`src/rtl/apb2reg_pkg.sv`:
```
// Shared definitions for the APB-to-register-file bridge: FSM encoding and
// parameter defaults used by the bridge and its address checker.
package apb2reg_pkg;

   typedef enum logic [1:0] {
      IDLE   = 2'd0,
      WAIT   = 2'd1,
      STROBE = 2'd2,
      RESP   = 2'd3
   } state_t;

   localparam int         WAIT_STATES_DEF = 1;
   localparam logic [9:0] ADDR_LIMIT_DEF  = 10'h3FC;

endpackage

```
`src/rtl/apb2reg_addr_chk.sv`:
```
// Combinational legality check of an APB byte address: word alignment,
// upper bits clear and word address within ADDR_LIMIT.
module apb2reg_addr_chk
   import apb2reg_pkg::*;
#(
   parameter logic [9:0] ADDR_LIMIT = ADDR_LIMIT_DEF
) (
   input  logic [11:0] paddr,
   output logic        err
);

   assign err = (paddr[1:0] != 2'b00)
             || (paddr[11:10] != 2'b00)
             || (paddr[9:0] > ADDR_LIMIT);

endmodule

```
`src/rtl/apb2reg_bridge.sv`:
```
// APB slave that turns each transfer into a single-cycle register-file
// strobe after WAIT_STATES idle cycles, then answers with a one-cycle pready.
module apb2reg_bridge
   import apb2reg_pkg::*;
#(
   parameter int         WAIT_STATES = WAIT_STATES_DEF,
   parameter logic [9:0] ADDR_LIMIT  = ADDR_LIMIT_DEF
) (
   input  logic        clk,
   input  logic        rst,
   input  logic        psel,
   input  logic        penable,
   input  logic        pwrite,
   input  logic [11:0] paddr,
   input  logic [31:0] pwdata,
   output logic        pready,
   output logic [31:0] prdata,
   output logic        pslverr,
   output logic        wr_en,
   output logic        rd_en,
   output logic [9:0]  addr,
   output logic [31:0] wdata,
   input  logic [31:0] rdata
);

   localparam logic [3:0] WAIT_LAST = 4'(WAIT_STATES - 1);

   state_t     state;
   logic [3:0] cnt;
   logic       err_q;
   logic       write_q;
   logic       setup_err;
   logic       setup;

   assign setup = psel && !penable;

   apb2reg_addr_chk #(
      .ADDR_LIMIT (ADDR_LIMIT)
   ) u_addr_chk (
      .paddr (paddr),
      .err   (setup_err)
   );

   // All outputs are registered: strobes and pready are raised on the
   // transition into the state that owns them, so they last one cycle.
   always_ff @(posedge clk or posedge rst) begin
      if (rst) begin
         state   <= IDLE;
         cnt     <= 4'd0;
         err_q   <= 1'b0;
         write_q <= 1'b0;
         wr_en   <= 1'b0;
         rd_en   <= 1'b0;
         pready  <= 1'b0;
         pslverr <= 1'b0;
         prdata  <= 32'h0;
         addr    <= 10'h0;
         wdata   <= 32'h0;
      end else begin
         wr_en   <= 1'b0;
         rd_en   <= 1'b0;
         pready  <= 1'b0;
         pslverr <= 1'b0;
         case (state)
            IDLE: begin
               if (setup) begin
                  addr    <= paddr[9:0];
                  wdata   <= pwdata;
                  write_q <= pwrite;
                  err_q   <= setup_err;
                  cnt     <= 4'd0;
                  if (WAIT_STATES == 0) begin
                     state <= STROBE;
                     wr_en <= pwrite && !setup_err;
                     rd_en <= !pwrite && !setup_err;
                  end else begin
                     state <= WAIT;
                  end
               end
            end
            WAIT: begin
               if (!psel) begin
                  state <= IDLE;
                  cnt   <= 4'd0;
               end else if (cnt == WAIT_LAST) begin
                  state <= STROBE;
                  cnt   <= 4'd0;
                  wr_en <= write_q && !err_q;
                  rd_en <= !write_q && !err_q;
               end else begin
                  cnt <= cnt + 4'd1;
               end
            end
            STROBE: begin
               // rdata is combinational from addr, valid while the strobe is up
               prdata <= (!write_q && !err_q) ? rdata : 32'h0;
               if (!psel) begin
                  state <= IDLE;
               end else begin
                  state   <= RESP;
                  pready  <= 1'b1;
                  pslverr <= err_q;
               end
            end
            RESP:    state <= IDLE;
            default: state <= IDLE;
         endcase
      end
   end

endmodule

```
`config.mk`:
```
export PLATFORM = asap7
export DESIGN_NAME = apb2reg_bridge
export DESIGN_NICKNAME = d
export VERILOG_FILES = /design/src/rtl/apb2reg_pkg.sv /design/src/rtl/apb2reg_addr_chk.sv /design/src/rtl/apb2reg_bridge.sv
export SDC_FILE = /design/constraint.sdc
export NUM_CORES = 1
export LEC_CHECK = 0
export BUFFER_PORTS_ARGS = -buffer_cell BUFx4_ASAP7_75t_R
export CORE_MARGIN = 0.75
export CORE_UTILIZATION = 45
export CORNER = BC
export CTS_CLUSTER_DIAMETER = 8
export CTS_CLUSTER_SIZE = 40
export DETAILED_ROUTE_END_ITERATION = 16
export GPL_TIMING_DRIVEN = 0
export HOLD_SLACK_MARGIN = 12.0
export MAX_ROUTING_LAYER = M5
export PLACE_DENSITY = 0.74
export SLEW_MARGIN = 25
export SYNTH_ARGS = -nofsm -noshare
export SYNTH_HDL_FRONTEND = slang
export SYNTH_SLANG_ARGS = --single-unit
```
`constraint.sdc`:
```
# times in ps, capacitances in fF
create_clock -name clk -period 195 [get_ports clk]
set_input_delay 0 -clock clk [delete_from_list [all_inputs] [get_ports clk]]
set_output_delay 0 -clock clk [all_outputs]
set_load 1 [all_outputs]
```
# == Yosys cells after proc, flatten, opt, wreduce, memory -nomap -nowiden ==
# Cells that the tools add are included.
# classes
n_mux,20
order_cmp,1
n_eq_ne,5
add_sub_neg,1
reduce_logical,16
# ops
op,count
32-bit 2-to-1 mux,1
4-bit 2-to-1 mux,3
10-bit greater-than comparator (second input constant),1
1-bit 2-to-1 mux,10
2-bit 2-to-1 mux,4
2-bit one-hot mux with 4 select lines,1
4-bit one-hot mux with 2 select lines,1
2-bit AND reduction,3
2-bit nonzero test,3
4-bit by 1-bit adder with 4-bit output (second input constant),1
2-bit == test (second input constant),2
4-bit zero test,1
1-bit logical AND,3
1-bit zero test,3
3-bit != test (second input constant),1
2-bit by 1-bit == test with 1-bit output (second input constant),1
2-bit zero test,1
1-bit logical OR,2
2-bit != test (second input constant),1
# word_totals
in_bits,81
wordCells,54
regBits,86
out_inout_bits,78

# == Longest topological paths before layout ==
# Gate-level depths: netlist (run 1).
# depth
depth_word,5
ltp_mapped,7
mapped_depth_nobuf,4

# == By module ==
# From an unflattened synthesis (run 1), not the netlist that was laid out.
# unflattened
cells_unflattened,341
hier_area_um2,54.398
# modules_own_cells
module,seq_area_each_um2,area_each_um2,instances,cells_per_inst
apb2reg_bridge,32.601,54.296,1,340
apb2reg_addr_chk,0.000,0.102,1,1

# == Worst setup path after synthesis (run 1) ==
# Ideal clock, no wire load.
# synth_timing
path_type,register -> register
startpoint,register state[1]
endpoint,register wdata[2]
t_arrival_ps,151.7
required_ps,180.4
slack_ps,28.7
stages_incl_launch_ff,7
n_path_buf,2
setup_ps,14.6
synth_period_minus_slack_ps,166.3
cell_sequence,DFFASRHQNx1 INVx2 OR4x1 BUFx6f BUFx4f NAND2x1 OA21x2
# synth_via
elab_chain_len,2
# synth_rtl
element,line,source
start: declaration,apb2reg_bridge.sv:28,state_t state;
start signal: assignment,apb2reg_bridge.sv:48,state <= IDLE;
start signal: assignment,apb2reg_bridge.sv:73,state <= STROBE;
start signal: assignment,apb2reg_bridge.sv:77,state <= WAIT;
2-bit zero test,apb2reg_bridge.sv:64,case (state)
2-bit AND reduction (no source line),--,
end signal: assignment,apb2reg_bridge.sv:68,wdata <= pwdata;
end: declaration,apb2reg_bridge.sv:22,"output logic [31:0] wdata,"
# No other way between the ends.
# A chain may end at the register's enable or synchronous reset.

# == Worst setup path after layout (run 1) ==
# layout_timing
startpoint,register state[1]
endpoint,register prdata[1]
# layout_via
elab_chain_len,1
# layout_rtl
element,line,source
2-bit == test,apb2reg_bridge.sv:64,
end signal: assignment,apb2reg_bridge.sv:96,prdata <= (!write_q && !err_q) ? rdata : 32'h0;
end: declaration,apb2reg_bridge.sv:17,"output logic [31:0] prdata,"
# No other way between the ends.

==> reports/metrics.yaml, run 1 <==
worst_setup_path:
  cp_max_fo: 10
  slowest_stage: "DFFASRHQNx1"
  worstPathArrival_ps: 227
  critical_path_class: "flip-flop to flip-flop"
  crit_buf_inv: 3
  start_kind: "flip-flop"
  max_stage_delay_ps: 51
  worstSetupEndpointType: "flip-flop"
  required_ps: 230
  critical_path.top_delay_family: "buffers and inverters"
  crit_chain: "INVx2 > AND2x2 > AND3x1 > BUFx2 > AO22x1 > BUFx2"
  path_common_cell: "BUFx2"
  reg2reg_slack_ps: 2
placement:
  place_inst: 666
  place_area_um2: 77.2
  portBuffers: 158
  place.gp.congestion: 0.590
  dp_hpwl_um: 870
yosys:
  synth_cells: 341
  synth_area_leaders: "DFFASRHQNx1 60%, OA21x2 9.0%, AO22x1 8.0%, NAND2x1 7.2%, INVx1 6.7%"
  yosys_warnings: 1
  async_flop_share_pct: 100
  seq_area_frac_synth_pct: 59.9
  ys_top_cells_by_count: "86 x DFFASRHQNx1, 83 x INVx1, 48 x OA21x2, 45 x NAND2x1, 33 x AO22x1"
  synth_cell_types: 24
  synth_area_um2: 54.4
  synth_most_common_cell: "DFFASRHQNx1"
  synth_top_area_cell: "DFFASRHQNx1"
  synth-seq-cells: 86
  synth_top_area_share_pct: 59.9
  ys.flop_type: "DFFASRHQNx1"
  avgSynthCellArea_um2: 0.160
routing:
  dr_total_vias: 5678
  drt-m2-wl_um: 560
  dr_wl_m4_um: 218
  wirelength_um: 1790
  ant_nets: 0
  drtIter0Drc: 84
  vias_per_cell: 5.76
  wl_per_cell_um: 1.81
  drt-pass1-iter-count: 4
  top_layer: "M5"
  drc_errors: 0
  m3WireLength_um: 947
layout:
  drive_gt1_share_pct: 61.0
  postLayoutCellArea_um2: 101
  final_cells: 985
  num-nets-final: 982
  num_antenna_cells: 0
  syn_to_final_growth_pct: 85.7
global_route:
  grt_pass1_vias: 4578
  grt_usage_pct: 14.3
  overflow: 0
  grt_first_pass_wirelength_um: 2160
  grt_max_degree: 35
power:
  combPwrFrac_pct: 37.7
  seqPwrFrac_pct: 39.0
  internal_power_w: 0.00119
  leakage_nw: 55.5
  power_density_mw_per_mm2: 16800
  irDropWorstVdd_mv: 9.33
  power_w: 0.00170
  clkPwrFrac_pct: 23.3
  swShare_pct: 30.2
  power_switching_w: 0.000514
timing:
  period_needed_ps: 193
  hold_violations: 4
  fmax_ghz: 5.19
  skew_ps: 3.10
  finalHoldWorstSlack_ps: -4.42
  report.final.setup_viol: 0
  setup_tns_ps: 0
  drv_slew: 0
  period_share_pct: 98.9
  worstMarginPinSlew_ps: 70.8
  maxSlewHeadroom_pct: 77.9
die:
  ios: 159
  start_util_pct: 45.9
  dieArea_um2: 156
  die_w_um: 12.5
  rows: 40
  fp.coreArea_um2: 118
  fp.dieH_um: 12.5
status:
  violations: "negative hold slack"
  status: "finished with violations"
clocking:
  root_buffer: "BUFx4"
  cts.htree.levels: 3
  cts_tree: "built"
  clockBufferDepth: 2
  cts-buffers-inserted: 9
  clock_latency_ps: 47
  cts.clk_slew.worst_paths_ps: 18
  cts.sinks: 86
worst_hold_path:
  min-delay-path-class: "input port to flip-flop"
flow_run:
  drv_cap: 0
[metrics by stage]
step	utilization [%]	worst slack [ps]
after floorplan	-	28.7
after global placement	64.7	-18.1
after detailed placement	65.2	20.2
after CTS	75.0	3.52
after global routing	85.3	-1.99
final	85.3	2.24
[worst min-delay path: stages]
cell and delay [ps]:
BUFx2 11, BUFx4 17, BUFx2 12, AO22x1 14
[what timing repair did]
| action | in CTS | in global routing |
|---|---|---|
| hold endpoints to repair | 172 | 84 |
| setup buffers | 0 | 1 |
| setup endpoints to repair | 0 | 28 |
| hold buffers | 137 | 166 |
| resized for setup | 0 | 1 |
[power groups by stage]
stage | Combinational (W) | Sequential [W] | Clock (W)
3_5_place_dp | 0.000472 | 0.000674 | 0
5_1_grt | 0.000666 | 0.000667 | 0.000413
2_1_floorplan | 0.000252 | 0.000670 | 0
6_report | 0.000641 | 0.000664 | 0.000396
4_1_cts | 0.000542 | 0.000661 | 0.000393
3_3_place_gp | 0.000463 | 0.000678 | 0
[cell families after synthesis]
logic type      count (synthesis)  share of synthesized area [%]
flops                          86                           59.9
other cells                     1                         0.0804
compound gates                 89                           18.7
buf+inv                       103                           11.1
xor+xnor                        1                          0.295
simple gates                   61                           9.94
[final timing paths]
check	start	to	cells past startpoint
setup / recovery	state[1]$_DFFE_PP0P_	prdata[1]$_DFFE_PP0P_	6
hold / removal	rdata[20]	prdata[20]$_DFFE_PP0P_	4
setup reg to reg	state[1]$_DFFE_PP0P_	prdata[1]$_DFFE_PP0P_	6
hold reg to reg	wdata[30]$_DFFE_PP0P_	wdata[30]$_DFFE_PP0P_	2
max in group asynchronous	rst	prdata[22]$_DFFE_PP0P_	7
min in group asynchronous	rst	pready$_DFF_PP0_	7
[placed cells by master (no fill, tap or decap), drive strengths merged, types with 2 or more instances in the layout]
master	n
BUF	494
AO22	33
NAND2	45
AND4	3
TIEHI	86
AO221	2
DFFASRHQN	86
OR4	2
OA21	48
AND2	2
AND3	4
AO21	2
INV	88
OAI21	3
OR3	3
[per-layer routing]
metal / up-vias / GRT usage [%]
M7: - / -
M6: 0 / -
M5: 0 / 3.71
M4: 86 / 4.93
M3: 499 / 22.3
M2: 2995 / 22.9
M1: 2098 / -
[cell type report]
| cell class | count | area, um^2 |
|---|---|---|
| repair buffers | 464 | 38.9 |
| flip-flops and latches | 86 | 32.6 |
| fillers | 387 | 17.4 |
| multi-input cells | 151 | 15.7 |
| inverters | 85 | 3.79 |
| tie cells | 86 | 3.76 |
| well taps | 80 | 2.33 |
| plain buffers | 18 | 2.27 |
| clock buffers | 12 | 1.34 |
| clock inverters | 3 | 0.233 |
[registers in the layout, summed over array words and instances, names as in the netlist]
register  cells
prdata       32
wdata        32
addr         10
cnt           4
state         2
err_q         1
pready        1
pslverr       1
rd_en         1
wr_en         1
write_q       1
Note: power is estimated with default switching activity, not from simulation.
==> run 2: changes to the inputs <==
BUFFER_PORTS_ARGS = -buffer_cell BUFx2_ASAP7_75t_R   (was -buffer_cell BUFx4_ASAP7_75t_R)
SYNTH_HIERARCHICAL = 1   (was default)
SYNTH_MINIMUM_KEEP_SIZE = 0   (was default)
==> run 2 against run 1 <==
The run still ends with negative hold slack unresolved; flip-flop and latch count unchanged; largest power group unchanged; combinational power shrank 14%; highest routed layer unchanged; fmax grew 1.6%; synthesized cell count is the same; register-to-register slack improved by 3 ps.
==> reports/metrics.yaml, run 2 <==
timing:
  worstMarginPinSlew_ps: 143  # +72.5 ps
  drv_slew: 0  # unchanged
  report.final.setup_viol: 0  # unchanged
  grt_setup_unrepaired: "no"
  finalHoldWorstSlack_ps: -11.2  # -6.80 ps
  period_share_pct: 97.3  # -1.6 points
  skew_ps: 2.64  # -0.457 ps
  fmax_ghz: 5.27  # +1.6%
  hold_violations: 25  # +21
  maxSlewHeadroom_pct: 55.2  # -23 points
  period_needed_ps: 190  # -3.07 ps
yosys:
  synth-seq-cells: 86  # unchanged
  ys.flop_type: "DFFASRHQNx1"
  synth_area_um2: 54.4  # unchanged
  synth_cells: 341  # unchanged
  synth_top_area_cell: "DFFASRHQNx1"
  yosys_warnings: 33  # +32
  avgSynthCellArea_um2: 0.160  # unchanged
  synth_cell_types: 24  # unchanged
  synth_most_common_cell: "DFFASRHQNx1"
  synth_top_area_share_pct: 59.9  # unchanged
  synth_area_leaders: "DFFASRHQNx1 60%, OA21x2 9.0%, AO22x1 8.0%, NAND2x1 7.2%, INVx1 6.7%"
  ys_top_cells_by_count: "86 x DFFASRHQNx1, 83 x INVx1, 48 x OA21x2, 45 x NAND2x1, 33 x AO22x1"
  async_flop_share_pct: 100  # unchanged
  seq_area_frac_synth_pct: 59.9  # unchanged
worst_setup_path:
  cp_max_fo: 10  # unchanged
  reg2reg_slack_ps: 5  # +3 ps
  start_kind: "flip-flop"
  path_depth: 6  # unchanged
  slowest_stage: "DFFASRHQNx1"
  r2r_cells: 6  # unchanged
  crit_buf_inv: 3  # unchanged
  max_stage_delay_ps: 53  # +2 ps
  r2r_end: "prdata[23]$_DFFE_PP0P_"
  critical_path_class: "flip-flop to flip-flop"
  path_common_cell: "BUFx2"
  critical_path.top_delay_family: "buffers and inverters"
  worstPathArrival_ps: 223  # -4 ps
  worstSetupEndpointType: "flip-flop"
  crit_chain: "INVx2 > AND2x2 > AND3x1 > BUFx2 > AO22x1 > BUFx2"
  required_ps: 229  # about the same
  r2r_start: "state[1]$_DFFE_PP0P_"
global_route:
  grt_first_pass_wirelength_um: 2160  # -0.19%
  grt_pass1_vias: 4662  # +1.8%
  overflow: 0  # unchanged
  grt_usage_pct: 14.0  # -0.21 points
  grt_max_degree: 45  # +29%
layout:
  num-nets-final: 982  # unchanged
  utilization_pct: 81.5  # -3.8 points
  multi_input_area_um2: 15.7  # unchanged
  seq_area_um2: 32.6  # unchanged
  syn_to_final_growth_pct: 77.4
  final_common_cell: "BUFx2"
  num_antenna_cells: 0  # unchanged
  final_cell_mix: "472 x BUFx2, 86 x DFFASRHQNx1, 86 x TIEHIx1"
  drive_gt1_share_pct: 61.0  # about the same
  top_regs: "prdata: 32 flops, wdata: 32 flops, addr: 10 flops"
  num-fill-cells: 434  # +12%
routing:
  ant_nets: 0  # unchanged
  vias_per_cell: 5.72  # -0.81%
  drtIter0Drc: 56  # -33%
  m3WireLength_um: 865  # -8.7%
  wl_per_cell_um: 1.73  # -4.9%
  drt-pass1-iter-count: 4  # unchanged
  drt-m2-wl_um: 542  # -3.2%
  wirelength_um: 1700  # -4.8%
  drc_errors: 0  # unchanged
  dr_total_vias: 5638  # -0.70%
  dr_wl_m4_um: 229  # +5.0%
placement:
  portBuffers: 158  # unchanged
  place.gp.congestion: 0.568  # -3.8%
  dp_hpwl_um: 838  # -3.7%
status:
  violations: "negative hold slack"
  status: "finished with violations"
power:
  seqPwrFrac_pct: 40.0  # +1.0 points
  power_switching_w: 0.000503  # -2.2%
  power_w: 0.00166  # -2.3%
  swShare_pct: 30.2  # about the same
  internal_power_w: 0.00116  # -2.3%
  clkPwrFrac_pct: 26.7  # +3.4 points
  irDropWorstVdd_mv: 9.14  # -2.0%
  power_density_mw_per_mm2: 17200  # +2.3%
  combPwrFrac_pct: 33.3  # -4.4 points
  leakage_nw: 49.7  # -10%
die:
  fp.dieH_um: 12.5  # unchanged
  die_w_um: 12.5  # unchanged
  ios: 159  # unchanged
  start_util_pct: 45.9  # unchanged
  rows: 40  # unchanged
  fp.coreArea_um2: 118  # unchanged
  dieArea_um2: 156  # unchanged
clocking:
  clockBufferDepth: 2  # unchanged
  cts.htree.levels: 3  # unchanged
  cts-buffers-inserted: 9  # unchanged
  cts.sinks: 86  # unchanged
  cts_tree: "built"
  root_buffer: "BUFx4"
  cts.clk_slew.worst_paths_ps: 19  # about the same
  clock_latency_ps: 47  # about the same
worst_hold_path:
  hold_path_depth: 4  # unchanged
  min_to: "wdata[21]$_DFFE_PP0P_"
  min-delay-start: "pwdata[21]"
  min-delay-path-class: "input port to flip-flop"
flow_run:
  drv_cap: 0  # unchanged
[run 2: cell counts after synthesis]
No cell type changed its count.
[run 2: logic make-up after synthesis]
| kind of cell | Yosys count | synth area share, % |
|---|---|---|
| compound gates | 89 | 18.7 |
| simple gates | 61 | 9.94 |
| xor+xnor | 1 | 0.295 |
| flops | 86 | 59.9 |
| other cells | 1 | 0.0804 |
| buf+inv | 103 | 11.1 |
[run 2: tightest hold or removal path, cell delays in order]
cell    delay [ps]
BUFx2           10
BUFx2           12
BUFx2           12
OA21x2          16
[run 2: repair_timing]
action	in CTS	in global routing
gates resized for setup	0	1
hold endpoints to repair	129	129
setup buffers	0	1
hold buffers	139	165
setup endpoints to repair	0	39
[run 2: final cells by class]
class / count / area share, %
buffer: 18 / 2.37
clock buffer: 14 / 1.81
clock inverter: 2 / 0.151
inverter: 85 / 3.93
multi-input combinational: 151 / 16.3
sequential: 86 / 33.8
tap: 80 / 2.42
tie: 86 / 3.90
timing repair buffer: 464 / 35.3
[run 2: worst max-delay path by stage]
stage                                    start                      to  slack [ps]
final                     state[1]$_DFFE_PP0P_  prdata[23]$_DFFE_PP0P_           5
after global routing      state[0]$_DFFE_PP0P_   wdata[16]$_DFFE_PP0P_         0.6
after CTS                 state[1]$_DFFE_PP0P_   wdata[13]$_DFFE_PP0P_           4
after detailed placement  state[1]$_DFFE_PP0P_     addr[0]$_DFFE_PP0P_          20
after global placement                     rst   wdata[30]$_DFFE_PP0P_         -10
after floorplan           state[1]$_DFFE_PP0P_     addr[0]$_DFFE_PP0P_          29
[run 2: power groups by stage]
stage          clock [W]  sequential (W)  combinational [W]
2_1_floorplan          0        0.000670           0.000252
3_3_place_gp           0        0.000678           0.000389
3_5_place_dp           0        0.000675           0.000396
4_1_cts         0.000446        0.000662           0.000462
5_1_grt         0.000464        0.000668           0.000579
6_report        0.000444        0.000664           0.000554
[run 2: per-layer routing]
metal | up-vias | GRT usage [%] | part of all wire, %
M1 | 2099 | - | -
M2 | 2932 | 24.4 | 32
M3 | 527 | 21.0 | 51
M4 | 80 | 4.03 | 13
M5 | 0 | 3.79 | 3.8
M6 | 0 | - | 0
M7 | - | - | 0
[run 2: through the flow]
stage | setup slack, ps | cells | TNS [ps] | hold slack, ps | area, um^2
after floorplan | 28.7 | 426 | 0 | -0.456 | 58.1
after global placement | -10.4 | 664 | -680 | 13.5 | 72.0
after detailed placement | 19.8 | 665 | 0 | 13.9 | 72.3
after CTS | 4.31 | 820 | 0 | -35.7 | 84.3
after global routing | 0.587 | 986 | 0 | -13.6 | 96.5
final | 5.31 | 986 | 0 | -11.2 | 96.5
==> run 3: changes to the inputs <==
==> constraint.sdc (replaced) <==
# times in ps, capacitances in fF
create_clock -name clk -period 195 [get_ports clk]
set_input_delay 9.75 -clock clk [delete_from_list [all_inputs] [get_ports clk]]
set_output_delay 9.75 -clock clk [all_outputs]
set_load 1 [all_outputs]
==> run 3 against run 2 <==
The flow now finishes without violations; setup slack worse by 0.23 ps; clock skew up 0.17 ps; critical path depth unchanged; clock power about the same; largest power group unchanged; critical endpoint is now prdata[20]$_DFFE_PP0P_.
==> reports/metrics.yaml, run 3 (synthesis gave the netlist of run 2 again) <==
status:
  status: "finished clean"
routing:
  dr_total_vias: 5587  # -0.90%
  drtIter0Drc: 53  # -5.4%
  wirelength_um: 1650  # -2.8%
  ant_nets: 0  # unchanged
  wl_per_cell_um: 1.68  # -2.7%
  drt-pass1-iter-count: 3  # -1
  drc_errors: 0  # unchanged
  vias_per_cell: 5.67  # -0.80%
timing:
  worstMarginPinSlew_ps: 72.5  # -70.8 ps
  skew_ps: 2.81  # +0.170 ps
  period_needed_ps: 190  # +0.230 ps
  period_share_pct: 97.4  # +0.12 points
  grt_setup_unrepaired: "no"
  fmax_ghz: 5.27  # -0.12%
  report.final.setup_viol: 0  # unchanged
  finalHoldWorstSlack_ps: 10.7  # +21.9 ps
  hold_violations: 0  # -100%
  drv_slew: 0  # unchanged
  maxSlewHeadroom_pct: 77.3  # +22 points
power:
  power_density_mw_per_mm2: 17600  # +2.3%
  irDropWorstVdd_mv: 8.51  # -6.9%
  leakage_nw: 49.9  # +0.46%
clocking:
  cts-buffers-inserted: 9  # unchanged
  clock_latency_ps: 47  # about the same
  cts.htree.levels: 3  # unchanged
  clockBufferDepth: 2  # unchanged
  cts.sinks: 86  # unchanged
  cts.clk_slew.worst_paths_ps: 19  # about the same
  cts_tree: "built"
  root_buffer: "BUFx4"
layout:
  utilization_pct: 81.4  # about the same
  drive_gt1_share_pct: 61.0  # about the same
  num_antenna_cells: 0  # unchanged
  num-fill-cells: 455  # +4.8%
  syn_to_final_growth_pct: 77.2  # about the same
  final_cell_mix: "471 x BUFx2, 86 x DFFASRHQNx1, 86 x TIEHIx1"
  num-nets-final: 981  # -0.10%
  seq_area_um2: 32.6  # unchanged
  final_common_cell: "BUFx2"
  final_cells: 985  # -0.10%
  top_regs: "prdata: 32 flops, wdata: 32 flops, addr: 10 flops"
  multi_input_area_um2: 15.7  # unchanged
worst_hold_path:
  min-delay-start: "pwdata[1]"
  min-delay-path-class: "input port to flip-flop"
  min_to: "wdata[1]$_DFFE_PP0P_"
  hold_path_depth: 5  # +1
worst_setup_path:
  critical_path_class: "flip-flop to flip-flop"
  start_kind: "flip-flop"
  cp_max_fo: 10  # unchanged
  r2r_start: "state[1]$_DFFE_PP0P_"
  reg2reg_slack_ps: 5  # about the same
  worstSetupEndpointType: "flip-flop"
  r2r_end: "prdata[20]$_DFFE_PP0P_"
  r2r_cells: 6  # unchanged
  required_ps: 229  # about the same
  worstPathArrival_ps: 224  # about the same
die:
  ios: 159  # unchanged
  fp.coreArea_um2: 118  # unchanged
  dieArea_um2: 156  # unchanged
  rows: 40  # unchanged
  fp.dieH_um: 12.5  # unchanged
  start_util_pct: 45.9  # unchanged
  die_w_um: 12.5  # unchanged
placement:
  portBuffers: 158  # unchanged
  dp_hpwl_um: 838  # unchanged
  place_inst: 665  # unchanged
  place.gp.congestion: 0.568  # unchanged
global_route:
  grt_max_degree: 45  # unchanged
  grt_first_pass_wirelength_um: 2140  # -0.60%
  grt_usage_pct: 13.9  # -0.13 points
  grt_pass1_vias: 4639  # -0.49%
  overflow: 0  # unchanged
flow_run:
  drv_cap: 0  # unchanged
## run 3: cell count changes in the layout (fill, tap and decap cells not counted), sizes merged
cell	previous run	this run
BUF	496	495
## run 3: worst max path at each step
| stage | to | start | slack [ps] |
|---|---|---|---|
| 2_1_floorplan | addr[0]$_DFFE_PP0P_ | state[1]$_DFFE_PP0P_ | 29 |
| 3_3_place_gp | wdata[30]$_DFFE_PP0P_ | rst | -20 |
| 3_5_place_dp | addr[0]$_DFFE_PP0P_ | state[1]$_DFFE_PP0P_ | 20 |
| 4_1_cts | wdata[28]$_DFFE_PP0P_ | state[1]$_DFFE_PP0P_ | 4 |
| 5_1_grt | prdata[20]$_DFFE_PP0P_ | state[1]$_DFFE_PP0P_ | 0.2 |
| 6_report | prdata[20]$_DFFE_PP0P_ | state[1]$_DFFE_PP0P_ | 5 |
## run 3: layout make-up
cell class / count / area share (%)
Tap cell: 80 / 2.42
Multi-Input combinational cell: 151 / 16.3
Timing Repair Buffer: 463 / 35.3
Clock inverter: 2 / 0.151
Clock buffer: 14 / 1.81
Inverter: 85 / 3.93
Buffer: 18 / 2.37
Tie cell: 86 / 3.90
Sequential cell: 86 / 33.8
## run 3: layer usage
| layer | vias up | global-route usage, % | wire [um] |
|---|---|---|---|
| M1 | 2097 | - | - |
| M2 | 2906 | 24.1 | 547 |
| M3 | 515 | 20.8 | 825 |
| M4 | 69 | 3.96 | 216 |
| M5 | 0 | 3.88 | 65 |
| M6 | 0 | - | 0 |
| M7 | - | - | 0 |
## run 3: what timing repair did
item / CTS / global route
setup endpoints to repair: 0 / 42
gates resized for setup: 0 / 1
setup buffers: 0 / 1
hold endpoints to repair: 127 / 129
hold buffers: 138 / 165
## run 3: worst max-delay path, stage by stage (launching register included)
cell         delay [ps]
DFFASRHQNx1          53
INVx2                15
AND2x2               17
AND3x1               28
BUFx2                26
AO22x1               21
BUFx2                14
## run 3: power breakdown
group,switching (W),internal [W]
Clock,0.000219,0.000225
Sequential,0.0000637,0.000601
Combinational,0.000230,0.000361
## run 3: metrics by stage
step / cell area [um^2] / total power [W] / setup WS [ps] / TNS (ps)
global placement: 72.0 / 0.00107 / -20.2 / -1518
detailed placement: 72.3 / 0.00107 / 19.8 / 0
CTS: 84.3 / 0.00158 / 3.69 / 0
finish: 96.4 / 0.00170 / 5.08 / 0
global route: 96.4 / 0.00175 / 0.202 / 0
floorplan: 58.1 / 0.000922 / 28.7 / 0
